Note: the PDK is modified. The flow below ran on IHP SG13G2 with a modified .lib file, in which the cells' delays, pin capacitances and power were randomly rescaled. The results are therefore not those of the original IHP SG13G2. The other PDK files (.lef, .gds, wire RC) are unchanged.

File: src/rtl/seg_scan_if.sv
// Display bus for seg_scan: word/strobe in, digit/segment drive and frame pulse out.
// With SEG_SCAN_BLINK_EN defined the per-digit blink mask rides on the same bus.
interface seg_scan_if;
  logic [31:0] din;
  logic        din_vld;
  logic [7:0]  sel;
  logic [7:0]  seg;
  logic        frame_done;
`ifdef SEG_SCAN_BLINK_EN
  logic [7:0]  blink;

  modport master (output din, din_vld, blink, input sel, seg, frame_done);
  modport slave  (input din, din_vld, blink, output sel, seg, frame_done);
`else
  modport master (output din, din_vld, input sel, seg, frame_done);
  modport slave  (input din, din_vld, output sel, seg, frame_done);
`endif
endinterface

File: src/rtl/seg_scan.sv
// Time-multiplexed 8-digit common-anode 7-segment scanner with frame-aligned word updates.
// Optional per-digit blinking is compiled in with `define SEG_SCAN_BLINK_EN.
module seg_scan #(
  parameter int SLOT_CYC  = 50_000,
  parameter int BLANK_CYC = 500,
  parameter int BLINK_CYC = 25_000_000
) (
  input  logic        clk,
  input  logic        rst,
  seg_scan_if.slave   bus
);

  // Handshake: din_vld is a single-cycle strobe that is always accepted; there is no ready.
  localparam int CW = (SLOT_CYC > 2) ? $clog2(SLOT_CYC) : 1;
  localparam logic [CW-1:0] CNT_LAST  = CW'(SLOT_CYC - 1);
  localparam logic [CW-1:0] CNT_PRE   = CW'(SLOT_CYC - 2);
  localparam logic [CW-1:0] BLANK_END = CW'(BLANK_CYC);

  logic [CW-1:0] cnt;
  logic [2:0]    idx;
  logic [31:0]   staging;
  logic [31:0]   shadow;
  logic          pending;
  logic          slot_end;
  logic          frame_end;
  logic [3:0]    nib;
  logic [7:0]    sel_d;
  logic [7:0]    seg_d;

  function automatic logic [7:0] decode(input logic [3:0] v);
    logic [7:0] s;
    case (v)
      4'h0: s = 8'hC0;
      4'h1: s = 8'hF9;
      4'h2: s = 8'hA4;
      4'h3: s = 8'hB0;
      4'h4: s = 8'h99;
      4'h5: s = 8'h92;
      4'h6: s = 8'h82;
      4'h7: s = 8'hF8;
      4'h8: s = 8'h80;
      4'h9: s = 8'h90;
      4'hA: s = 8'hBF;
      default: s = 8'hFF;
    endcase
    return s;
  endfunction

`ifdef SEG_SCAN_BLINK_EN
  localparam int BW = (BLINK_CYC > 2) ? $clog2(BLINK_CYC) : 1;
  localparam logic [BW-1:0] BLINK_LAST = BW'(BLINK_CYC - 1);

  logic [BW-1:0] bcnt;
  logic          phase;

  always_ff @(posedge clk or posedge rst) begin
    if (rst) begin
      bcnt  <= '0;
      phase <= 1'b0;
    end else if (bcnt == BLINK_LAST) begin
      bcnt  <= '0;
      phase <= ~phase;
    end else begin
      bcnt <= bcnt + 1'b1;
    end
  end
`endif

  assign slot_end  = (cnt == CNT_LAST);
  assign frame_end = slot_end && (idx == 3'd7);
  assign nib       = shadow[{idx, 2'b00} +: 4];

  always_comb begin
    sel_d = 8'hFF;
    seg_d = 8'hFF;
    if (cnt >= BLANK_END) begin
      sel_d = ~(8'h01 << idx);
      seg_d = decode(nib);
`ifdef SEG_SCAN_BLINK_EN
      if (phase && bus.blink[idx]) seg_d = 8'hFF;
`endif
    end
  end

  always_ff @(posedge clk or posedge rst) begin
    if (rst) begin
      cnt            <= '0;
      idx            <= '0;
      staging        <= '0;
      shadow         <= '0;
      pending        <= 1'b0;
      bus.sel        <= 8'hFF;
      bus.seg        <= 8'hFF;
      bus.frame_done <= 1'b0;
    end else begin
      if (slot_end) begin
        cnt <= '0;
        idx <= idx + 1'b1;
      end else begin
        cnt <= cnt + 1'b1;
      end

      if (bus.din_vld) begin
        staging <= bus.din;
        pending <= 1'b1;
      end
      // A strobe landing on the frame boundary itself bypasses staging.
      if (frame_end) begin
        if (bus.din_vld) begin
          shadow  <= bus.din;
          pending <= 1'b0;
        end else if (pending) begin
          shadow  <= staging;
          pending <= 1'b0;
        end
      end

      bus.sel        <= sel_d;
      bus.seg        <= seg_d;
      // Registered one cycle early so the pulse lines up with the last digit-7 cycle.
      bus.frame_done <= (cnt == CNT_PRE) && (idx == 3'd7);
    end
  end

endmodule

File: src/flat_wrapper.sv
// flat-port wrapper written by rule: the top's interface ports become plain ports
module seg_scan_flat 
#(
  parameter int SLOT_CYC  = 50_000,
  parameter int BLANK_CYC = 500,
  parameter int BLINK_CYC = 25_000_000
)
  (clk, rst, bus_din, bus_din_vld, bus_sel, bus_seg, bus_frame_done);
  seg_scan_if bus_i ();
  input  logic clk;
  input  logic rst;
  input wire logic [$bits(bus_i.din)-1:0] bus_din;
  input wire logic [$bits(bus_i.din_vld)-1:0] bus_din_vld;
  output wire logic [$bits(bus_i.sel)-1:0] bus_sel;
  output wire logic [$bits(bus_i.seg)-1:0] bus_seg;
  output wire logic [$bits(bus_i.frame_done)-1:0] bus_frame_done;
  assign bus_i.din = bus_din;
  assign bus_i.din_vld = bus_din_vld;
  assign bus_sel = bus_i.sel;
  assign bus_seg = bus_i.seg;
  assign bus_frame_done = bus_i.frame_done;
  seg_scan #(.SLOT_CYC(SLOT_CYC), .BLANK_CYC(BLANK_CYC), .BLINK_CYC(BLINK_CYC)) u_core (.clk(clk), .rst(rst), .bus(bus_i));
endmodule
File: config.mk
export PLATFORM = ihp-sg13g2
export DESIGN_NAME = seg_scan_flat
export DESIGN_NICKNAME = d
export VERILOG_FILES = /design/src/rtl/seg_scan_if.sv /design/src/rtl/seg_scan.sv /design/src/flat_wrapper.sv
export SDC_FILE = /design/constraint.sdc
export NUM_CORES = 1
export LEC_CHECK = 0
export ABC_CLOCK_PERIOD_IN_PS = 3100
export BUFFER_PORTS_ARGS = -buffer_cell sg13g2_buf_1
export CORE_UTILIZATION = 59
export CTS_BUF_LIST = sg13g2_buf_8
export DETAILED_ROUTE_END_ITERATION = 10
export LIB_FILES = /design/modified/sg13g2_stdcell_typ_1p20V_25C.lib
export PLACE_DENSITY_LB_ADDON = 0.1
export SLEW_MARGIN = 20
export SYNTH_ARGS = -nofsm -noshare
export SYNTH_HDL_FRONTEND = slang
export SYNTH_SLANG_ARGS = --single-unit
File: constraint.sdc
create_clock -name clk -period 3.1 [get_ports clk]
set_input_delay 0.62 -clock clk [delete_from_list [all_inputs] [get_ports clk]]
set_output_delay 0.62 -clock clk [all_outputs]
set_load 0.005 [all_outputs]
File: ihp-sg13g2_excerpts/config.mk
# Excerpt of ihp-sg13g2/config.mk
# The design's config.mk overrides what is set with ?=.
export DONT_USE_CELLS += \
sg13g2_lgcp_1 \
sg13g2_sighold \
sg13g2_slgcp_1 \
sg13g2_dfrbp_2
export CORE_MARGIN ?= 17.5
export PLACE_DENSITY ?= 0.65
export MIN_ROUTING_LAYER    ?= Metal2
export MAX_ROUTING_LAYER    ?= Metal5
File: ihp-sg13g2_excerpts/tech.lef
# Excerpt of ihp-sg13g2/lef/sg13g2_tech.lef
LAYER Metal2
  TYPE ROUTING ;
  DIRECTION VERTICAL ;
  PITCH 0.48 ;
  WIDTH 0.20 ;
END Metal2
LAYER Metal3
  TYPE ROUTING ;
  DIRECTION HORIZONTAL ;
  PITCH 0.42 ;
  WIDTH 0.20 ;
END Metal3
LAYER Metal4
  TYPE ROUTING ;
  DIRECTION VERTICAL ;
  PITCH 0.48 ;
  WIDTH 0.20 ;
END Metal4
LAYER Metal5
  TYPE ROUTING ;
  DIRECTION HORIZONTAL ;
  PITCH 0.42 ;
  WIDTH 0.20 ;
END Metal5
# Excerpt of ihp-sg13g2/lef/sg13g2_stdcell.lef
SITE CoreSite
  CLASS CORE ;
  SIZE 0.48 BY 3.78 ;
END CoreSite
File: ihp-sg13g2_excerpts/setRC.tcl
# Excerpt of ihp-sg13g2/setRC.tcl
# Resistance in kohm and capacitance in pF, per um of wire. Final timing uses extracted values instead.
set_layer_rc -layer Metal2 -resistance 2.53519E-03 -capacitance 1.69121E-04
set_layer_rc -layer Metal3 -resistance 1.54329E-03 -capacitance 1.82832E-04
set_layer_rc -layer Metal4 -resistance 6.31424E-04 -capacitance 1.66454E-04
set_layer_rc -layer Metal5 -resistance 6.84051E-04 -capacitance 8.57431E-05
set_wire_rc -signal -resistance 2.07259E-03 -capacitance 1.73072E-04
set_wire_rc -clock -resistance 2.48603E-03 -capacitance 1.44812E-04
File: ihp-sg13g2_excerpts/modified/cells.lib
/* modified .lib: these are not the original PDK's values */
/* Excerpt of the modified library that the flow read. It holds, for a selection of cell families,
   the type with the most total area after synthesis of run 1. Some cells of the worst setup path
   after layout of run 1 are included. Some of that path's arcs have their delay table, with only
   the index points near the path's slews and loads. Of an arc's conditions, only those that set its
   delay on the path are kept. The other tables are samples, cut to their first index points.
   Everything else is left out. */
/* /design/modified/sg13g2_stdcell_typ_1p20V_25C.lib (modified) */
library (sg13g2_stdcell_typ_1p20V_25C) {
  delay_model : table_lookup;
  capacitive_load_unit (1,pf);
  leakage_power_unit : "1pW";
  time_unit : "1ns";
  voltage_unit : "1V";
  input_threshold_pct_fall : 50;
  input_threshold_pct_rise : 50;
  nom_voltage : 1.2;
  output_threshold_pct_fall : 50;
  output_threshold_pct_rise : 50;
  slew_lower_threshold_pct_fall : 20;
  slew_lower_threshold_pct_rise : 20;
  slew_upper_threshold_pct_fall : 80;
  slew_upper_threshold_pct_rise : 80;
  power_lut_template (POWER_7x7ds1) {
    variable_1 : input_transition_time;
    variable_2 : total_output_net_capacitance;
  }
  lu_table_template (TIMING_DELAY_7x7ds1) {
    variable_1 : input_net_transition;
    variable_2 : total_output_net_capacitance;
  }
  power_lut_template (passive_POWER_7x1ds1) {
    variable_1 : input_transition_time;
  }
  cell (sg13g2_a21oi_1) {
    area : 9.072;
    cell_leakage_power : 138.517;
    pin (Y) {
      direction : "output";
      function : "!((A1*A2)+B1)";
      timing () {
        related_pin : "A1";
        timing_sense : negative_unate;
        timing_type : combinational;
        cell_rise (TIMING_DELAY_7x7ds1) {
          index_1 ("0.0186, 0.0966");
          index_2 ("0.001, 0.0234, 0.039");
          values ( \
            "0.0394046, 0.150111, 0.225738", \
            "0.0610242, 0.177376, 0.25336" \
          );
        }
      }
    }
    pin (A1) {
      direction : "input";
      capacitance : 0.00301392;
    }
    pin (A2) {
      direction : "input";
      capacitance : 0.00304949;
    }
    pin (B1) {
      direction : "input";
      capacitance : 0.00287829;
    }
  }
  cell (sg13g2_and2_1) {
    area : 9.072;
    cell_leakage_power : 136.234;
    pin (X) {
      direction : "output";
      function : "(A*B)";
      timing () {
        related_pin : "A";
        timing_sense : positive_unate;
        timing_type : combinational;
        cell_rise (TIMING_DELAY_7x7ds1) {
          index_1 ("0.0966, 0.174, 0.3294");
          index_2 ("0.001, 0.0234, 0.039");
          values ( \
            "0.0699259, 0.119454, 0.150429", \
            "0.0849238, 0.135038, 0.166174", \
            "0.106121, 0.158307, 0.189268" \
          );
        }
      }
    }
    pin (A) {
      direction : "input";
      capacitance : 0.00289852;
    }
    pin (B) {
      direction : "input";
      capacitance : 0.00289118;
    }
  }
  cell (sg13g2_buf_1) {
    area : 7.2576;
    pin (X) {
      direction : "output";
      function : "A";
      timing () {
        related_pin : "A";
        timing_sense : positive_unate;
        timing_type : combinational;
        cell_fall (TIMING_DELAY_7x7ds1) {
          index_1 ("0.174, 0.3294, 0.6408");
          index_2 ("0.039, 0.0648");
          values ( \
            "0.194552, 0.250993", \
            "0.224961, 0.281465", \
            "0.266825, 0.323194" \
          );
        }
      }
    }
    pin (A) {
      direction : "input";
      capacitance : 0.00291977;
    }
  }
  cell (sg13g2_buf_8) {
    area : 23.5872;
    cell_leakage_power : 852.009;
    pin (X) {
      direction : "output";
      function : "A";
    }
    pin (A) {
      direction : "input";
      capacitance : 0.0110499;
    }
  }
  cell (sg13g2_dfrbpq_1) {
    area : 48.9888;
    cell_leakage_power : 699.407;
    pin (Q) {
      direction : "output";
      function : "IQ";
      timing () {
        related_pin : "CLK";
        timing_sense : non_unate;
        timing_type : rising_edge;
        cell_fall (TIMING_DELAY_7x7ds1) {
          index_1 ("0.0186, 0.0966");
          index_2 ("0.001, 0.0234");
          values ( \
            "0.103371, 0.140109", \
            "0.128569, 0.165392" \
          );
        }
      }
    }
    pin (CLK) {
      direction : "input";
      capacitance : 0.00362828;
      internal_power () {
        rise_power (passive_POWER_7x1ds1) {
          index_1 ("0.0186, 0.0966, 0.174");
          values ( \
            "0.0182272, 0.0175898, 0.0176334" \
          );
        }
      }
    }
    pin (D) {
      direction : "input";
      capacitance : 0.0018597;
    }
    pin (RESET_B) {
      direction : "input";
      capacitance : 0.00666352;
    }
    ff (IQ,IQN) {
      clear : "RESET_B'";
      clocked_on : "CLK";
      next_state : "D";
    }
  }
  cell (sg13g2_inv_1) {
    area : 5.4432;
    cell_leakage_power : 47.8824;
    pin (Y) {
      direction : "output";
      function : "!(A)";
      timing () {
        related_pin : "A";
        timing_sense : negative_unate;
        timing_type : combinational;
        cell_rise (TIMING_DELAY_7x7ds1) {
          index_1 ("0.0186, 0.0966, 0.174");
          index_2 ("0.001, 0.0234");
          values ( \
            "0.0195365, 0.0806521", \
            "0.0378417, 0.12101", \
            "0.0469863, 0.152978" \
          );
        }
      }
    }
    pin (A) {
      direction : "input";
      capacitance : 0.00346961;
    }
  }
  cell (sg13g2_mux2_1) {
    area : 18.144;
    cell_leakage_power : 160.12;
    pin (X) {
      direction : "output";
      function : "(!S*A0)+(S*A1)";
      timing () {
        related_pin : "S";
        timing_sense : negative_unate;
        timing_type : combinational;
        when : "(A0 * !A1)";
        cell_rise (TIMING_DELAY_7x7ds1) {
          index_1 ("0.174, 0.3294");
          index_2 ("0.001, 0.0234, 0.039");
          values ( \
            "0.15092, 0.212615, 0.251435", \
            "0.177082, 0.238833, 0.277708" \
          );
        }
      }
      internal_power () {
        related_pin : "S";
        rise_power (POWER_7x7ds1) {
          index_1 ("0.0186, 0.0966");
          index_2 ("0.001, 0.0234, 0.039");
          values ( \
            "0.0119813, 0.0124837, 0.01252", \
            "0.0118608, 0.0123377, 0.0124148" \
          );
        }
      }
    }
    pin (A0) {
      direction : "input";
      capacitance : 0.00375374;
    }
    pin (A1) {
      direction : "input";
      capacitance : 0.00389422;
    }
    pin (S) {
      direction : "input";
      capacitance : 0.00681792;
    }
  }
  cell (sg13g2_nand2_1) {
    area : 7.2576;
    cell_leakage_power : 112.119;
    pin (Y) {
      direction : "output";
      function : "!(A*B)";
    }
    pin (A) {
      direction : "input";
      capacitance : 0.00314566;
    }
    pin (B) {
      direction : "input";
      capacitance : 0.00324615;
    }
  }
  cell (sg13g2_nand3b_1) {
    area : 12.7008;
    pin (Y) {
      direction : "output";
      function : "!(!A_N*B*C)";
      timing () {
        related_pin : "C";
        timing_sense : negative_unate;
        timing_type : combinational;
        cell_fall (TIMING_DELAY_7x7ds1) {
          index_1 ("0.0966, 0.174");
          index_2 ("0.001, 0.0234, 0.039");
          values ( \
            "0.090335, 0.240568, 0.339906", \
            "0.108046, 0.26821, 0.368841" \
          );
        }
      }
    }
    pin (A_N) {
      direction : "input";
      capacitance : 0.00242259;
    }
    pin (B) {
      direction : "input";
      capacitance : 0.00324067;
    }
    pin (C) {
      direction : "input";
      capacitance : 0.00325893;
    }
  }
  cell (sg13g2_nor2_1) {
    area : 7.2576;
    cell_leakage_power : 83.7527;
    pin (Y) {
      direction : "output";
      function : "!(A+B)";
      internal_power () {
        related_pin : "B";
        rise_power (POWER_7x7ds1) {
          index_1 ("0.0186, 0.0966");
          index_2 ("0.001, 0.0234");
          values ( \
            "0.00324202, 0.0038484", \
            "0.00312094, 0.00348078" \
          );
        }
      }
    }
    pin (A) {
      direction : "input";
      capacitance : 0.00301027;
    }
    pin (B) {
      direction : "input";
      capacitance : 0.00288987;
    }
  }
  cell (sg13g2_nor4_2) {
    area : 21.7728;
    pin (Y) {
      direction : "output";
      function : "!(A+B+C+D)";
      timing () {
        related_pin : "A";
        timing_sense : negative_unate;
        timing_type : combinational;
        cell_rise (TIMING_DELAY_7x7ds1) {
          index_1 ("0.0186, 0.0966");
          index_2 ("0.001, 0.0468, 0.078");
          values ( \
            "0.0811789, 0.281863, 0.416461", \
            "0.0997618, 0.300848, 0.435928" \
          );
        }
      }
    }
    pin (A) {
      direction : "input";
      capacitance : 0.00570129;
    }
    pin (B) {
      direction : "input";
      capacitance : 0.00565999;
    }
    pin (C) {
      direction : "input";
      capacitance : 0.00561534;
    }
    pin (D) {
      direction : "input";
      capacitance : 0.00547863;
    }
  }
  cell (sg13g2_o21ai_1) {
    area : 9.072;
    cell_leakage_power : 153.234;
    pin (Y) {
      direction : "output";
      function : "!((A1+A2)*B1)";
      timing () {
        related_pin : "A1";
        timing_sense : negative_unate;
        timing_type : combinational;
        cell_rise (TIMING_DELAY_7x7ds1) {
          index_1 ("0.0186, 0.0966, 0.174");
          index_2 ("0.001, 0.0234, 0.039");
          values ( \
            "0.0701836, 0.234808, 0.347533", \
            "0.100116, 0.268834, 0.381856", \
            "0.119578, 0.297953, 0.411389" \
          );
        }
      }
    }
    pin (A1) {
      direction : "input";
      capacitance : 0.00411329;
    }
    pin (A2) {
      direction : "input";
      capacitance : 0.00407553;
    }
    pin (B1) {
      direction : "input";
      capacitance : 0.00391575;
    }
  }
  cell (sg13g2_or2_1) {
    area : 9.072;
    cell_leakage_power : 125.236;
    pin (X) {
      direction : "output";
      function : "(A+B)";
      timing () {
        related_pin : "A";
        timing_sense : positive_unate;
        timing_type : combinational;
        cell_rise (TIMING_DELAY_7x7ds1) {
          index_1 ("0.0186, 0.0966, 0.174");
          index_2 ("0.001, 0.0234");
          values ( \
            "0.0450934, 0.0978728", \
            "0.0748243, 0.128022", \
            "0.0939976, 0.147891" \
          );
        }
      }
    }
    pin (A) {
      direction : "input";
      capacitance : 0.00229594;
    }
    pin (B) {
      direction : "input";
      capacitance : 0.00213632;
    }
  }
  cell (sg13g2_tiehi) {
    area : 7.2576;
    cell_leakage_power : 47.6142;
    pin (L_HI) {
      direction : "output";
      function : "1";
    }
  }
  cell (sg13g2_xnor2_1) {
    area : 14.5152;
    cell_leakage_power : 216.191;
    pin (Y) {
      direction : "output";
      function : "!(A^B)";
      timing () {
        related_pin : "A";
        timing_sense : non_unate;
        timing_type : combinational;
        cell_rise (TIMING_DELAY_7x7ds1) {
          index_1 ("0.0186, 0.0966");
          index_2 ("0.001, 0.0234");
          values ( \
            "0.055484, 0.190143", \
            "0.0835766, 0.222955" \
          );
        }
      }
    }
    pin (A) {
      direction : "input";
      capacitance : 0.00567801;
    }
    pin (B) {
      direction : "input";
      capacitance : 0.00513919;
    }
  }
}
The following results are with the modified .lib, not the original.
# --- Use of the excerpt's cells after synthesis of run 1 ---
synth_cell_usage:
  columns: ["cell", "count", "area_um2"]
  rows:
  - ["dfrbpq_1", 100, 4898.9]
  - ["mux2_1", 69, 1251.9]
  - ["nor2_1", 18, 130.6]
  - ["xnor2_1", 9, 130.6]
  - ["nand2_1", 16, 116.1]
  - ["inv_1", 21, 114.3]
  - ["buf_8", 4, 94.3]
  - ["o21ai_1", 9, 81.6]
  - ["a21oi_1", 6, 54.4]
  - ["buf_1", 6, 43.5]
  - ["nor4_2", 2, 43.5]
  - ["and2_1", 4, 36.3]
  - ["or2_1", 2, 18.1]
  - ["nand3b_1", 1, 12.7]
  - ["tiehi", 1, 7.3]
  - ["other types (16)", 55, 789.2]
  - ["total", 323, 7823.7]

# --- Slew, load and delay along the final worst setup path of run 1 ---
# Extracted parasitics: loads include the wires, and delays are computed at the effective capacitance, not at the whole load.
layout_path_start:
  kind: "flip-flop to flip-flop"
  launch_clock_arrival_ns: 0.2419
layout_path_arcs:
  columns: ["cell", "pins", "edges", "input_wire_delay_ns", "in_slew_ns", "output_load_pF", "arc_delay_ns"]
  rows:
  - ["dfrbpq_1", "CLK -> Q", "rise -> fall", 0.0000, 0.0339, 0.0232, 0.1444]
  - ["nor4_2", "A -> Y", "fall -> rise", 0.0003, 0.0518, 0.0092, 0.1253]
  - ["nand4_1", "C -> Y", "rise -> fall", 0.0001, 0.1003, 0.0072, 0.1654]
  - ["nor4_2", "C -> Y", "fall -> rise", 0.0001, 0.1222, 0.0123, 0.1385]
  - ["and2_1", "A -> X", "rise -> rise", 0.0001, 0.1211, 0.0327, 0.1425]
  - ["nand3b_1", "C -> Y", "rise -> fall", 0.0005, 0.0997, 0.0298, 0.2824]
  - ["buf_1", "A -> X", "fall -> fall", 0.0004, 0.2801, 0.0572, 0.2549]
  - ["buf_1", "A -> X", "fall -> fall", 0.0002, 0.1787, 0.0609, 0.2429]
  - ["mux2_1", "S -> X", "fall -> rise", 0.0006, 0.1888, 0.0040, 0.1615]
layout_capture:
  arrival_time_ns: 1.9018
  t_required_ns: 3.2653
  slack_ns: 1.3635

The following results are with the modified .lib, not the original.
==> flow_results.org, run 1 <==
** Outcome
- Outcome :: complete, but fails checks
- Violated checks :: max-fanout violations

** Detailed routing
- First DRT Iteration DRCs :: roughly 200
- Dividing the detail-routed via count by the number of cells gives 6.00.
- After detailed routing, the average wire length per cell comes to 25.5 microns.
- After detailed routing, the number of remaining DRC violations is 0.
- Router iterations before antenna repair :: 4
- Vias after detailed routing :: roughly 2500
- Post-route antenna net violation count :: 0
- Final Routed Wirelength :: approximately 11000 microns

** Yosys
- The number of different library cells used by synthesis comes to 31.
- Simple-gate area share of the yosys netlist :: 0.0844
- After synthesis the netlist holds a flip-flop and latch count of 100.
- Xor and xnor area share after synthesis :: 0.0315
- The complex-gate fraction of the synthesized area came to 0.0276.
- Measured against the total synthesized area, the mux share comes to 0.189.
- When the netlist entered floorplanning its net count stood at ~360.
- By area, the combinational part of the netlist is dominated by multiplexers.
- Syn. warnings :: 1
- The cell area that synthesis handed to floorplanning was between 0.007 and 0.008 sq mm.
- Part of the Yosys area used for sequential elements :: 0.626
- Synthesized netlist cell count :: approximately 320
- Mapped Avg Cell Area :: ~24 sq um

** Finish
- Final instance count without filler cells :: ~420
- Proportion of layout cells with a drive suffix above 1 :: 0.0455
- The filler cells instantiated in the layout total about 570.
- Util after Layout :: 0.667
- The repair_antennas step left the layout with diodes totalling 0.
- Layout Nets :: 443
- Area added between synthesis and finish :: 10.9%

** Setup path
- By startpoint and endpoint, the worst setup path is classified as reg2reg.
- Critical Path End Type :: flop
- CP startpoint kind :: flop
- Max Fanout on Critical Path :: 8
- At the worst endpoint, the required time is ~3.3 ns.
- Worst path arrival time :: between 1.5 and 2 ns

** Clock network
- Clk Tree Root Cell :: buf_8
- TritonCTS built the clock tree.
- At the later pin of the worst-skew pair, clock insertion delay measures ~0.25 ns.
- H-tree lvl count :: 4
- Gates resized during post-CTS repair numbered 0.
- Sink count of the clock tree :: 100
- TritonCTS created 17 clock buffers.
- Clock-pin slew reported for the worst setup and hold paths after clock tree synthesis :: 0.03 ns
- The clock passes through at most 2 buffers.
- CTS hold repair buffers :: 0
- Once the clock tree was built, the setup fixing pass inserted 0 buffers.

** Floorplan
- The total area inside the core boundary comes to 0.0130 sq mm.
- The die covers roughly 0.023 sq mm.
- In this run the core area contains 30 standard-cell rows.
- The flow inserted 0 tap cells.
- From left edge to right edge, the die measures between 150 and 200 microns.
- From bottom edge to top edge, the die measures 150 microns.
- During I/O placement, the number of pins put on the boundary was 52.
- Initial Utilization :: 0.601

** Global route
- The initial antenna violation count was 0.
- Wire length of the first global-routing pass :: between 15000 and 20000 microns
- Maximum number of pins on one net before global-route repair :: 17
- Total global routing track utilization :: 0.0671
- Summed over all layers, the global routing overflow is 0.
- Via count of the first global-routing pass :: around 2700

** Power and ir drop
- Leakage power :: a little over 300 nW
- Dividing total power by cell area gives a power density of ~440 mW/mm^2.
- Worst ir drop on vdd :: about 0.0034 V

** Job
- Number of maximum-capacitance violations :: 0

** Timing
- The number of max-fanout violations in the final report was 1.
- Timing would allow up to approximately 580 MHz.
- Clock skew on the completed layout was measured at 0.00475 ns.
- Setup repair after global routing left no endpoint under its margin.
- Final setup TNS :: 0 ns
- Final worst slack :: about 1.4 ns
- Worst-case headroom to the max-slew limit :: 0.883
- The number of slew-limit violations in the final report was 0.
- Setup violations remaining at the end of the flow were counted as 0.
- Transition time at the pin with the least slew margin :: approximately 0.29 ns
- Count of final hold-check violations :: 0
- Final Cycle Share :: 0.560
- For the finished layout, the period the worst path requires is 1.74 ns.

** Placement
- Last weighted congestion value of the routability-driven placer :: roughly 0.48
- The count of buffers added on input and output ports is 50.
- Detailed placement finished with a half-perimeter wire length of ~8100 microns.
- OpenSTA, run right after detailed placement, puts the worst setup slack at 1.24 ns.
- Total placed cells including tap cells :: 389

** Hold path
- Path class of the lowest-slack min-delay path :: reg2reg
[sequential cells by signal (all words and copies together) (netlist names)]
signal and cells:
u_core.bus.frame_done 1, u_core.bus.seg 7, u_core.bus.sel 8, u_core.cnt 16
u_core.idx 3, u_core.pending 1, u_core.shadow 32, u_core.staging 32
[synthesized netlist by cell type]
library cell,instances,area [sq um]
xor2_1,8,116
or3_1,1,12.7
a22oi_1,1,10.8
o21ai_1,9,81.6
buf_4,3,43.5
nor2b_1,2,18.1
mux2_1,69,1250
a21oi_1,6,54.4
nand3b_1,1,12.7
and3_1,2,25.4
inv_1,21,114
buf_2,2,18.1
tiehi,1,7.26
nor3_1,7,63.5
dfrbpq_1,100,4900
buf_8,4,94.3
and2_1,4,36.3
nor2_1,18,131
or4_1,1,14.5
nand4_1,5,54.4
xnor2_1,9,131
nor4_2,2,43.5
mux4_1,6,229
nand2b_1,3,27.2
and4_1,1,14.5
nand3_1,8,72.6
nand2_1,16,116
a221oi_1,3,43.5
or2_1,2,18.1
a21o_1,2,25.4
buf_1,6,43.5
[through the flow]
step | hold WS (ns) | total power [mW] | instance area (sq um)
global placement | 0.211 | 3.05 | 8210
detailed placement | 0.210 | 3.05 | 8210
CTS | 0.216 | 3.85 | 8680
global route | 0.231 | 3.90 | 8680
finish | 0.218 | 3.83 | 8680
floorplan | 0.193 | 3.04 | 7820
[final timing paths]
kind | end | startpoint | cells after the start | slack [ns]
max in group asynchronous | u_core.bus.seg[4]$_DFF_PP1_ | rst | 5 | 1.65
worst min-delay path | u_core.pending$_DFF_PP0_ | u_core.pending$_DFF_PP0_ | 2 | 0.22
worst min register to register | u_core.pending$_DFF_PP0_ | u_core.pending$_DFF_PP0_ | 2 | 0.22
worst max register to register | u_core.shadow[4]$_DFFE_PP0P_ | u_core.cnt[13]$_DFF_PP0_ | 8 | 1.36
min in group asynchronous | u_core.staging[28]$_DFFE_PP0P_ | rst | 2 | 0.72
worst max-delay path | u_core.shadow[4]$_DFFE_PP0P_ | u_core.cnt[13]$_DFF_PP0_ | 8 | 1.36
[placed cells by master, fill, tap and decap left out]
cell and count:
and4_1 1, nand2b_1 3, nand3b_1 1, mux4_1 6, buf_8 17, nor3_1 7
nand4_1 5, a21oi_1 6, o21ai_1 9, mux2_1 69, and2_1 4, inv_1 33
nand2_1 16, nor2b_1 2, and3_1 2, nor4_2 2, xnor2_1 9, dfrbpq_1 100
buf_1 81, xor2_1 8, or2_1 2, or3_1 1, nor2_1 18, or4_1 1
nand3_1 8, a221oi_1 3, a22oi_1 1, a21o_1 2, tiehi 1
[layout make-up]
cell class,count,area [sq um],share of cell area
tie,1,7.26,0.000836
clock buffer,17,401,0.0462
multi-input combinational,186,2600,0.300
clock inverter,12,65.3,0.00753
timing repair buffer,81,588,0.0677
sequential,100,4900,0.564
inverter,21,114,0.0132
[power by group]
part / switching, mW / internal, mW
registers: 0.00821 / 2.92
clock network: 0.372 / 0.437
logic: 0.0467 / 0.0430
[critical path, cell delays in order (launching register included)]
cell      delay, ns
dfrbpq_1       0.14
nor4_2         0.13
nand4_1        0.17
nor4_2         0.14
and2_1         0.14
nand3b_1       0.28
buf_1          0.25
buf_1          0.24
mux2_1         0.16
[cell families (layout without fill, tap and decap cells)]
kind of cell / Yosys count / in the layout
buf+inv: 36 / 131
other cells: 1 / 1
compound gates: 21 / 21
xor+xnor: 17 / 17
simple gates: 73 / 73
mux: 75 / 75
flops: 100 / 100
[layer usage]
metal / vias up / global-route usage / routed length, microns
Metal4: 3 / 0 / 136
Metal2: 1094 / 0.174 / 5950
Metal5: - / 0 / 21
Metal1: 1382 / - / -
Metal3: 28 / 0.103 / 4530
(Power assumes the default switching activity.)
==> run 2: changes to the inputs <==
- ABC_AREA: unset -> 1
- ABC_CLOCK_PERIOD_IN_PS: 3100 -> 1500
- CORE_UTILIZATION: 59 -> 54
- clock period: 3.1 -> 1.5 ns (I/O delays scaled with it)
The following results are with the modified .lib, not the original.
==> run 2 against run 1 <==
  * The run still ends with max-fanout violations unresolved
  * Via count is 39% higher
  * Area after synthesis up 12%
  * Worst setup slack worse by 1.0 ns
  * Final area grew 11%
  * Largest power group unchanged
  * First-iteration DRC count decreased by 19%
  * Critical path depth is 1 higher
  * Die area up 17%
  * Routed wire length increased by 22%
  * Largest cell class unchanged
  * Global-route usage grew 0.39 points
  * Flip-flop and latch count did not move
==> flow_results.org, run 2 <==
** Outcome
- Outcome :: complete, but fails checks
- Violated checks :: max-fanout violations

** Power and ir drop
- Power per Cell Area :: 843 mW/mm^2 (+91%)
- The maximum VDD drop is 0.0150 V (+330%).
- The total power after layout was 8.12 mW (+110%).
- The total leakage power came to 400 nW (+32%).

** Setup path
- Slowest cell on the critical path :: buf_1
- The worst setup path is captured at a flop.
- On the critical path the largest part of the delay comes from simple AND/OR/NAND/NOR gates.
- By instance count, the cell type seen most on the critical path is inv_1.
- Crit. path cell count :: 9 (+1)
- Worst path arrival time :: 1.35 ns (-0.55 ns)
- The highest net fanout along the worst path is 8 (unchanged).
- Max incr delay on CP :: 0.19 ns (-0.09 ns)
- Required arrival time at the worst endpoint :: 1.67 ns (-1.60 ns)
- CP startpoint kind :: flop
- The internal reg-to-reg setup slack is 0.32 ns (-1.04 ns).
- Bufs and invs on worst path :: 4 (+2)
- Critical path start-end classification :: reg2reg
- The critical path goes through inv_1 > nor4_1 > nand3_1 > nor3_2 > buf_8 > buf_1 > nor2b_1 > a21oi_2 > inv_1.
- The depth of the worst register-to-register path is 9 (+1).

** Yosys
- The post-synthesis net count is 587 (+64%).
- The total number of yosys warnings came to 1 (unchanged).
- Post-synthesis instance area :: 0.00873 sq mm (+12%)
- Post-synth cell types :: 25 (-19%)
- Top post-synthesis cells by area :: dfrbpq_1 56%, inv_1 8.5%, nor2_1 6.6%
- Top cells by instance count after synthesis :: 136 x inv_1, 100 x dfrbpq_1, 80 x nor2_1
- The flip-flop and latch count after synthesis is 100 (unchanged).
- Top cell type's share of synthesized area :: 0.561 (-0.0652)
- Mapped Avg Cell Area :: 15.8 sq um (-35%)
- Part of the Yosys area used for sequential elements :: 0.561 (-0.0652)
- Most frequently used flop master after synthesis :: dfrbpq_1
- Most frequent cell after synthesis :: inv_1
- The synthesized design spends more area on one cell type than any other, namely dfrbpq_1.
- Synthesized netlist cell count :: 552 (+71%)

** Detailed routing
- The starting DRC count in detailed routing is 158 (-19%).
- Post-route antenna net violation count :: 0 (unchanged)
- Vias after detailed routing :: 3476 (+39%)
- Final Routed Wirelength :: 13000 microns (+22%)
- Wire length per cell :: 19.7 microns (-23%)
- The length of the first detailed-routing pass in iterations came to 4 (unchanged).
- The detail-routed via count per cell was 5.29 (-12%).
- Post-route DRC :: 0 (unchanged)

** Clock network
- Sink count of the clock tree :: 100 (unchanged)
- Maximum count of clock buffers along a single path :: 2 (unchanged)
- H-tree lvl count :: 4 (unchanged)
- The number of CTS-inserted buffers is 17 (unchanged).
- The number of instances resized during post-cts repair was 0 (unchanged).
- The number of hold-repair buffers added at the cts stage was 0 (unchanged).
- The post-CTS setup buffer count was 0 (unchanged).
- Clock latency at the later pin of the worst-skew pair :: 0.25 ns (about the same)
- Clk Tree Root Cell :: buf_8
- Clock tree from TritonCTS :: done
- The clock transition at the registers of the reported paths came to 0.03 ns (about the same).

** Timing
- Final setup TNS :: 0 ns (unchanged)
- Post-layout minimum cycle time :: 1.18 ns (-0.560 ns)
- The number of failing setup endpoints in the final timing report was 0 (unchanged).
- Final setup skew :: 0.00563 ns (+0.000876 ns)
- Worst-case headroom to the max-slew limit :: 0.877 (-0.00595)
- Final Cycle Share :: 0.784 (+0.224)
- The slew at the pin closest to its max-slew limit was 0.309 ns (+0.0149 ns).
- The number of slew-limit violations in the final report is 0 (unchanged).
- The post-layout worst setup margin was 0.324 ns (-1.04 ns).
- The number of failing hold endpoints at the final stage was 0 (unchanged).
- Number of max-fanout violations in the final report :: 1 (unchanged)
- Setup repair after global routing left no endpoint under its margin.
- Highest clock rate :: 850 MHz (+48%)

** Finish
- Proportion of layout cells with a drive suffix above 1 :: 0.113 (+0.0672)
- In the layout the commonest cells are 147 x inv_1, 100 x dfrbpq_1, 86 x buf_1, 80 x nor2_1, 50 x a21oi_1.
- Layout Nets :: 682 (+54%)
- The largest registers in the layout are u_core.shadow (32), u_core.staging (32), u_core.cnt (16).
- Final instance area :: 0.00963 sq mm (+11%)
- Final instance count without filler cells :: 657 (+57%)
- The area growth from synthesis to layout is 10.3%.
- Most common cell after layout, fill and taps aside :: inv_1
- The number of antenna repair diodes was 0 (unchanged).

** Placement
- The pre-CTS setup slack came to 0.327 ns (-0.918 ns).
- Post-place instance area :: 0.00917 sq mm (+12%)
- The port buffer count is 50 (unchanged).
- The number of placed instances with taps included came to 628 (+61%).
- The global placement routability congestion is 0.475 (about the same).
- Half-perimeter wire length of the detailed placement result :: 10200 microns (+26%)

** Floorplan
- The row count came to 33 (+10%).
- Vertical die dimension :: 162 microns (+8.0%)
- Die extent in x :: 162 microns (+8.0%)
- I/O pin count :: 52 (unchanged)
- The total core area was 0.0158 sq mm (+22%).
- Floorplan die area :: 0.0263 sq mm (+17%)
- The number of well taps is 0 (unchanged).
- Initial Utilization :: 0.552 (-0.0489)

** Hold path
- Path class of the lowest-slack min-delay path :: reg2reg
- The number of stages on the worst hold path came to 2 (unchanged).

** Global route
- Total global routing track utilization :: 0.0710 (+0.00387)
- Wire length of the first global-routing pass :: 21600 microns (+28%)
- Maximum number of pins on one net before global-route repair :: 17 (unchanged)
- The total congestion overflow after global routing came to 0 (unchanged).
- The initial antenna violation count is 0 (unchanged).
- Via count of the first global-routing pass :: 3612 (+34%)

** Job
- Number of maximum-capacitance violations :: 0 (unchanged)
run 2: cell types whose count changed in the layout (fill, tap and decap cells not counted), moves of 6 or more:
cell / before / now
a21oi_1: 6 / 50
a21oi_2: 0 / 28
buf_2: 0 / 7
inv_1: 33 / 147
mux2_1: 69 / 0
mux4_1: 6 / 0
nor2_1: 18 / 80
nor2b_1: 2 / 49
nor3_1: 7 / 27
o21ai_1: 9 / 0
xor2_1: 8 / 1
run 2: worst paths after layout:
check | startpoint | to
max in group asynchronous | rst | u_core.shadow[27]$_DFFE_PP0P_
max | u_core.cnt[6]$_DFF_PP0_ | u_core.shadow[29]$_DFFE_PP0P_
min reg2reg | u_core.cnt[9]$_DFF_PP0_ | u_core.cnt[9]$_DFF_PP0_
max reg2reg | u_core.cnt[6]$_DFF_PP0_ | u_core.shadow[29]$_DFFE_PP0P_
min | u_core.cnt[9]$_DFF_PP0_ | u_core.cnt[9]$_DFF_PP0_
min in group asynchronous | rst | u_core.bus.seg[3]$_DFF_PP1_
run 2: worst register-to-register path, delay by kind of cell (launching register included):
kind | cells | stage delay [ns]
AOI/OAI and AO/OA | 1 | 0.05
buffers and inverters | 4 | 0.41
DFF | 1 | 0.12
and+or+nand+nor | 4 | 0.53
run 2: where the power goes:
group | internal [mW] | total [mW] | switching (mW)
registers | 6.08 | 6.10 | 0.0192
logic | 0.151 | 0.326 | 0.175
clock network | 0.903 | 1.69 | 0.787
total | 7.13 | 8.12 | 0.982
run 2: stage by stage:
stage	utilization	hold slack [ns]
floorplan	-	0.196
global placement	0.580	0.205
detailed placement	0.580	0.206
CTS	0.609	0.213
global route	0.609	0.214
finish	0.609	0.213
run 2: cell type report:
cell class | count | area [sq um]
Tie cell | 1 | 7.26
Fill cell | 853 | 6170
Clock buffer | 17 | 401
Multi-Input combinational cell | 292 | 2750
Inverter | 140 | 775
Clock inverter | 12 | 65.3
Sequential cell | 100 | 4900
Timing Repair Buffer | 95 | 735
run 2: metal layers:
layer	global-route usage	wire [microns]
Metal3	0.109	5510
Metal5	0	0
Metal2	0.183	7220
Metal4	0	217
run 2: logic make-up after synthesis:
logic type / count (synthesis) / synth area share
buffers and inverters: 159 / 0.123
other: 1 / 0.000831
xor gates and xnor gates: 10 / 0.0166
AOI/OAI and AO/OA: 79 / 0.0997
and+or+nand+nor: 203 / 0.199
DFF: 100 / 0.561
==> run 3: changes to the inputs <==
- ABC_AREA: 1 -> 0
- ABC_CLOCK_PERIOD_IN_PS: 1500 -> 1100
- CORE_UTILIZATION: 54 -> 59
- clock period: 1.5 -> 1.1 ns (I/O delays scaled with it)
The following results are with the modified .lib, not the original.
==> run 3 against run 2 <==
  * The flow finishes with violations (max-fanout violations, negative setup slack)
  * Via count decreased by 21%
  * Maximum frequency increased by 4.4%
  * Hold slack got worse by 0.058 ns
  * Global-route usage increased by 0.11 points
  * Worst setup slack got worse by 0.35 ns
  * Clock skew about the same
  * Final area decreased by 3.6%
  * Sequential share of layout area increased by 2.0 points
  * Routed wire length decreased by 12%
  * Critical endpoint is now u_core.shadow[9]$_DFFE_PP0P_
==> flow_results.org, run 3 (synthesis gave the netlist of run 1 again) <==
** Global route
- Via count of the first global-routing pass :: 2919 (-19%)
- Wire length of the first global-routing pass :: 18100 microns (-16%)
- Maximum number of pins on one net before global-route repair :: 17 (unchanged)
- The initial antenna violation count is 0 (unchanged).
- Gr ovfl total :: 0 (unchanged)
- The total global routing track utilization came to 0.0720 (+0.00107).

** Placement
- The pre-CTS setup slack came to -0.0650 ns (-0.392 ns).
- The port buffer count was 50 (unchanged).
- The post-DP HPWL was 8750 microns (-14%).
- Last weighted congestion value of the routability-driven placer :: 0.484 (+1.8%)

** Setup path
- The startpoint identified for the worst register-to-register timing path is u_core.cnt[10]$_DFF_PP0_.
- Last element of the critical path :: u_core.shadow[9]$_DFFE_PP0P_
- The required arrival time at the worst endpoint was 1.27 ns (-0.40 ns).
- The internal reg-to-reg setup slack is -0.03 ns (-0.35 ns).
- Terminus of the critical flop-to-flop path :: u_core.shadow[9]$_DFFE_PP0P_
- The highest net fanout along the worst path came to 7 (-1).
- Depth of the worst register-to-register path :: 8 (-1)
- The critical path is of the reg2reg type.
- The arrival time of the worst setup path was 1.30 ns (-0.05 ns).
- Critical Path End Type :: flop
- The critical path starts at u_core.cnt[10]$_DFF_PP0_.
- CP startpoint kind :: flop

** Clock network
- The H-tree depth was 4 (unchanged).
- The clock insertion delay at the later pin of the skew report is 0.25 ns (about the same).
- Number of buffers added by the clock tree synthesis step :: 17 (unchanged)
- Clk Tree Root Cell :: buf_8
- Clock tree from TritonCTS :: done
- The worst-case clock buffer depth was 2 (unchanged).
- Sink count of the clock tree :: 100 (unchanged)
- The number of hold-repair buffers added at the cts stage was 0 (unchanged).
- Clock-pin slew reported for the worst setup and hold paths after clock tree synthesis :: 0.04 ns (about the same)

** Hold path
- The min-delay analysis places its worst path in the category in2reg.

** Detailed routing
- The remaining antenna violation count was 0 (unchanged).
- Vias after detailed routing :: 2735 (-21%)
- Routed length on Metal2 :: 6280 microns (-13%)
- The sum of Metal4 wire segment lengths after detailed routing is 315 microns (+45%).
- Metal3 wire length :: 4820 microns (-13%)
- The starting DRC count in detailed routing was 150 (-5.1%).
- Post-route DRC :: 0 (unchanged)
- The detail-routed via count per cell is 5.96 (+13%).
- Final Routed Wirelength :: 11400 microns (-12%)
- Router iterations before antenna repair :: 4 (unchanged)
- Wire length per cell :: 24.9 microns (+26%)

** Timing
- The number of max-fanout violations in the final report is 1 (unchanged).
- The number of failing hold endpoints at the final stage was 0 (unchanged).
- The final period utilization was 1.02 (+0.240).
- The post-layout worst setup margin was -0.0270 ns (-0.350 ns).
- The final critical delay including setup and external delays is 1.13 ns (-0.0495 ns).
- Count of final setup violators :: 30 (+30)
- The relative slew slack was 0.890 (+0.0129).
- The largest clock skew in the final design is 0.00554 ns (-0.0000858 ns).
- Transition time at the pin with the least slew margin :: 0.277 ns (-0.0322 ns)
- Fin. max-slew vios :: 0 (unchanged)
- RSZ-0062 raised after global routing :: yes
- The achievable frequency came to 887 MHz (+4.4%).

** Floorplan
- I/O pin count :: 52 (unchanged)
- The die extent in x is 150 microns (-7.4%).
- The die area is 0.0225 sq mm (-14%).
- Number of tap instances :: 0 (unchanged)
- The row count was 30 (-9.1%).
- Initial Utilization :: 0.601 (+0.0489)
- Core Box Area :: 0.0130 sq mm (-18%)
- Vertical die dimension :: 150 microns (-7.4%)

** Job
- Number of maximum-capacitance violations :: 0 (unchanged)

** Outcome
- Outcome :: complete, but fails checks
- The final reports fail on max-fanout violations, negative setup slack.

** Power and ir drop
- Comb pwr share :: 0.026 (-0.014)
- The ratio of total power to cell area came to 1170 mW/mm^2 (+39%).
- Sequential cell fraction of total power :: 0.762 (+0.011)
- P_sw :: 1.23 mW (+25%)
- Worst ir drop on vdd :: 0.0103 V (-31%)
- The internal portion of total power was 9.62 mW (+35%).
- Switching Fraction :: 0.113 (-0.00797)
- Leakage power :: 284 nW (-29%)
- The portion of total power attributed to the clock network was 0.212 (+0.004).
- Total power :: 10.8 mW (+34%)

** Finish
- Leaving out fill and tap cells, the most frequent cell in the layout is dfrbpq_1.
- In the layout the commonest cells are 96 x dfrbpq_1, 88 x buf_1, 67 x mux2_1, 30 x inv_1, 29 x buf_8.
- Relative to the synthesized area, the layout overhead comes to 18.7%.
- Layout fillers :: 569 (-33%)
- The fraction of layout instances using a drive strength above 1 is 0.148 (+0.0355).
- The largest registers in the layout are u_core.shadow (32), u_core.staging (32), u_core.cnt (16).
- ANT cells :: 0 (unchanged)
- The net total in the final layout came to 484 (-29%).
==> run 3: stage by stage <==
stage	setup TNS [ns]	std cells	hold slack (ns)	instance area [sq um]	util
floorplan	-0.679	323	0.193	7850	-
global placement	-0.0357	421	0.203	8670	0.667
detailed placement	-0.422	421	0.211	8670	0.667
CTS	-0.924	453	0.145	9180	0.706
global route	-3.40	459	0.141	9280	0.714
finish	-0.540	459	0.155	9280	0.714
==> run 3: timing repair <==
action,CTS,global route
resized for setup,6,18
setup buffers,3,6
setup endpoints to repair,36,54
pin swaps,3,7
==> run 3: layer usage <==
layer,share of wire,track usage,vias up
Metal3,0.42,0.109,42
Metal2,0.55,0.186,1229
Metal4,0.028,0.00184,0
Metal1,-,-,1464
Metal5,0,0,-
==> run 3: worst min-delay path by stage <==
stage                             start                       endpoint  slack [ns]  cells past startpoint
4_1_cts                      bus_din[0]  u_core.staging[0]$_DFFE_PP0P_        0.15                      2
3_5_place_dp   u_core.pending$_DFF_PP0_       u_core.pending$_DFF_PP0_        0.21                      2
6_report                     bus_din[0]  u_core.staging[0]$_DFFE_PP0P_        0.15                      2
5_1_grt                      bus_din[9]  u_core.staging[9]$_DFFE_PP0P_        0.14                      2
3_3_place_gp   u_core.pending$_DFF_PP0_       u_core.pending$_DFF_PP0_        0.20                      2
2_1_floorplan  u_core.pending$_DFF_PP0_       u_core.pending$_DFF_PP0_        0.19                      2
==> run 3: final cells by class <==
cell class / instances / area (sq um) / share of cell area
multi-input cells: 186 / 2630 / 0.283
repair buffers: 122 / 1150 / 0.124
inverters: 21 / 127 / 0.0137
flip-flops and latches: 100 / 4910 / 0.528
clock inverters: 12 / 65.3 / 0.00704
clock buffers: 17 / 401 / 0.0432
tie cells: 1 / 7.26 / 0.000782
==> run 3: power groups by stage <==
stage          combinational (mW)  sequential [mW]  clock [mW]
2_1_floorplan               0.178             8.34           0
3_3_place_gp                0.281             8.34           0
3_5_place_dp                0.284             8.34           0
4_1_cts                     0.286             8.26        2.34
5_1_grt                     0.306             8.26        2.47
6_report                    0.281             8.26        2.30
==> run 3: worst max-delay path, stage by stage, from the launching register on <==
cell and delay [ns]:
dfrbpq_2 0.13, nor4_2 0.13, nand4_1 0.14, nor4_2 0.10
and2_1 0.09, nand3b_1 0.10, buf_4 0.13, buf_8 0.10
mux2_1 0.12
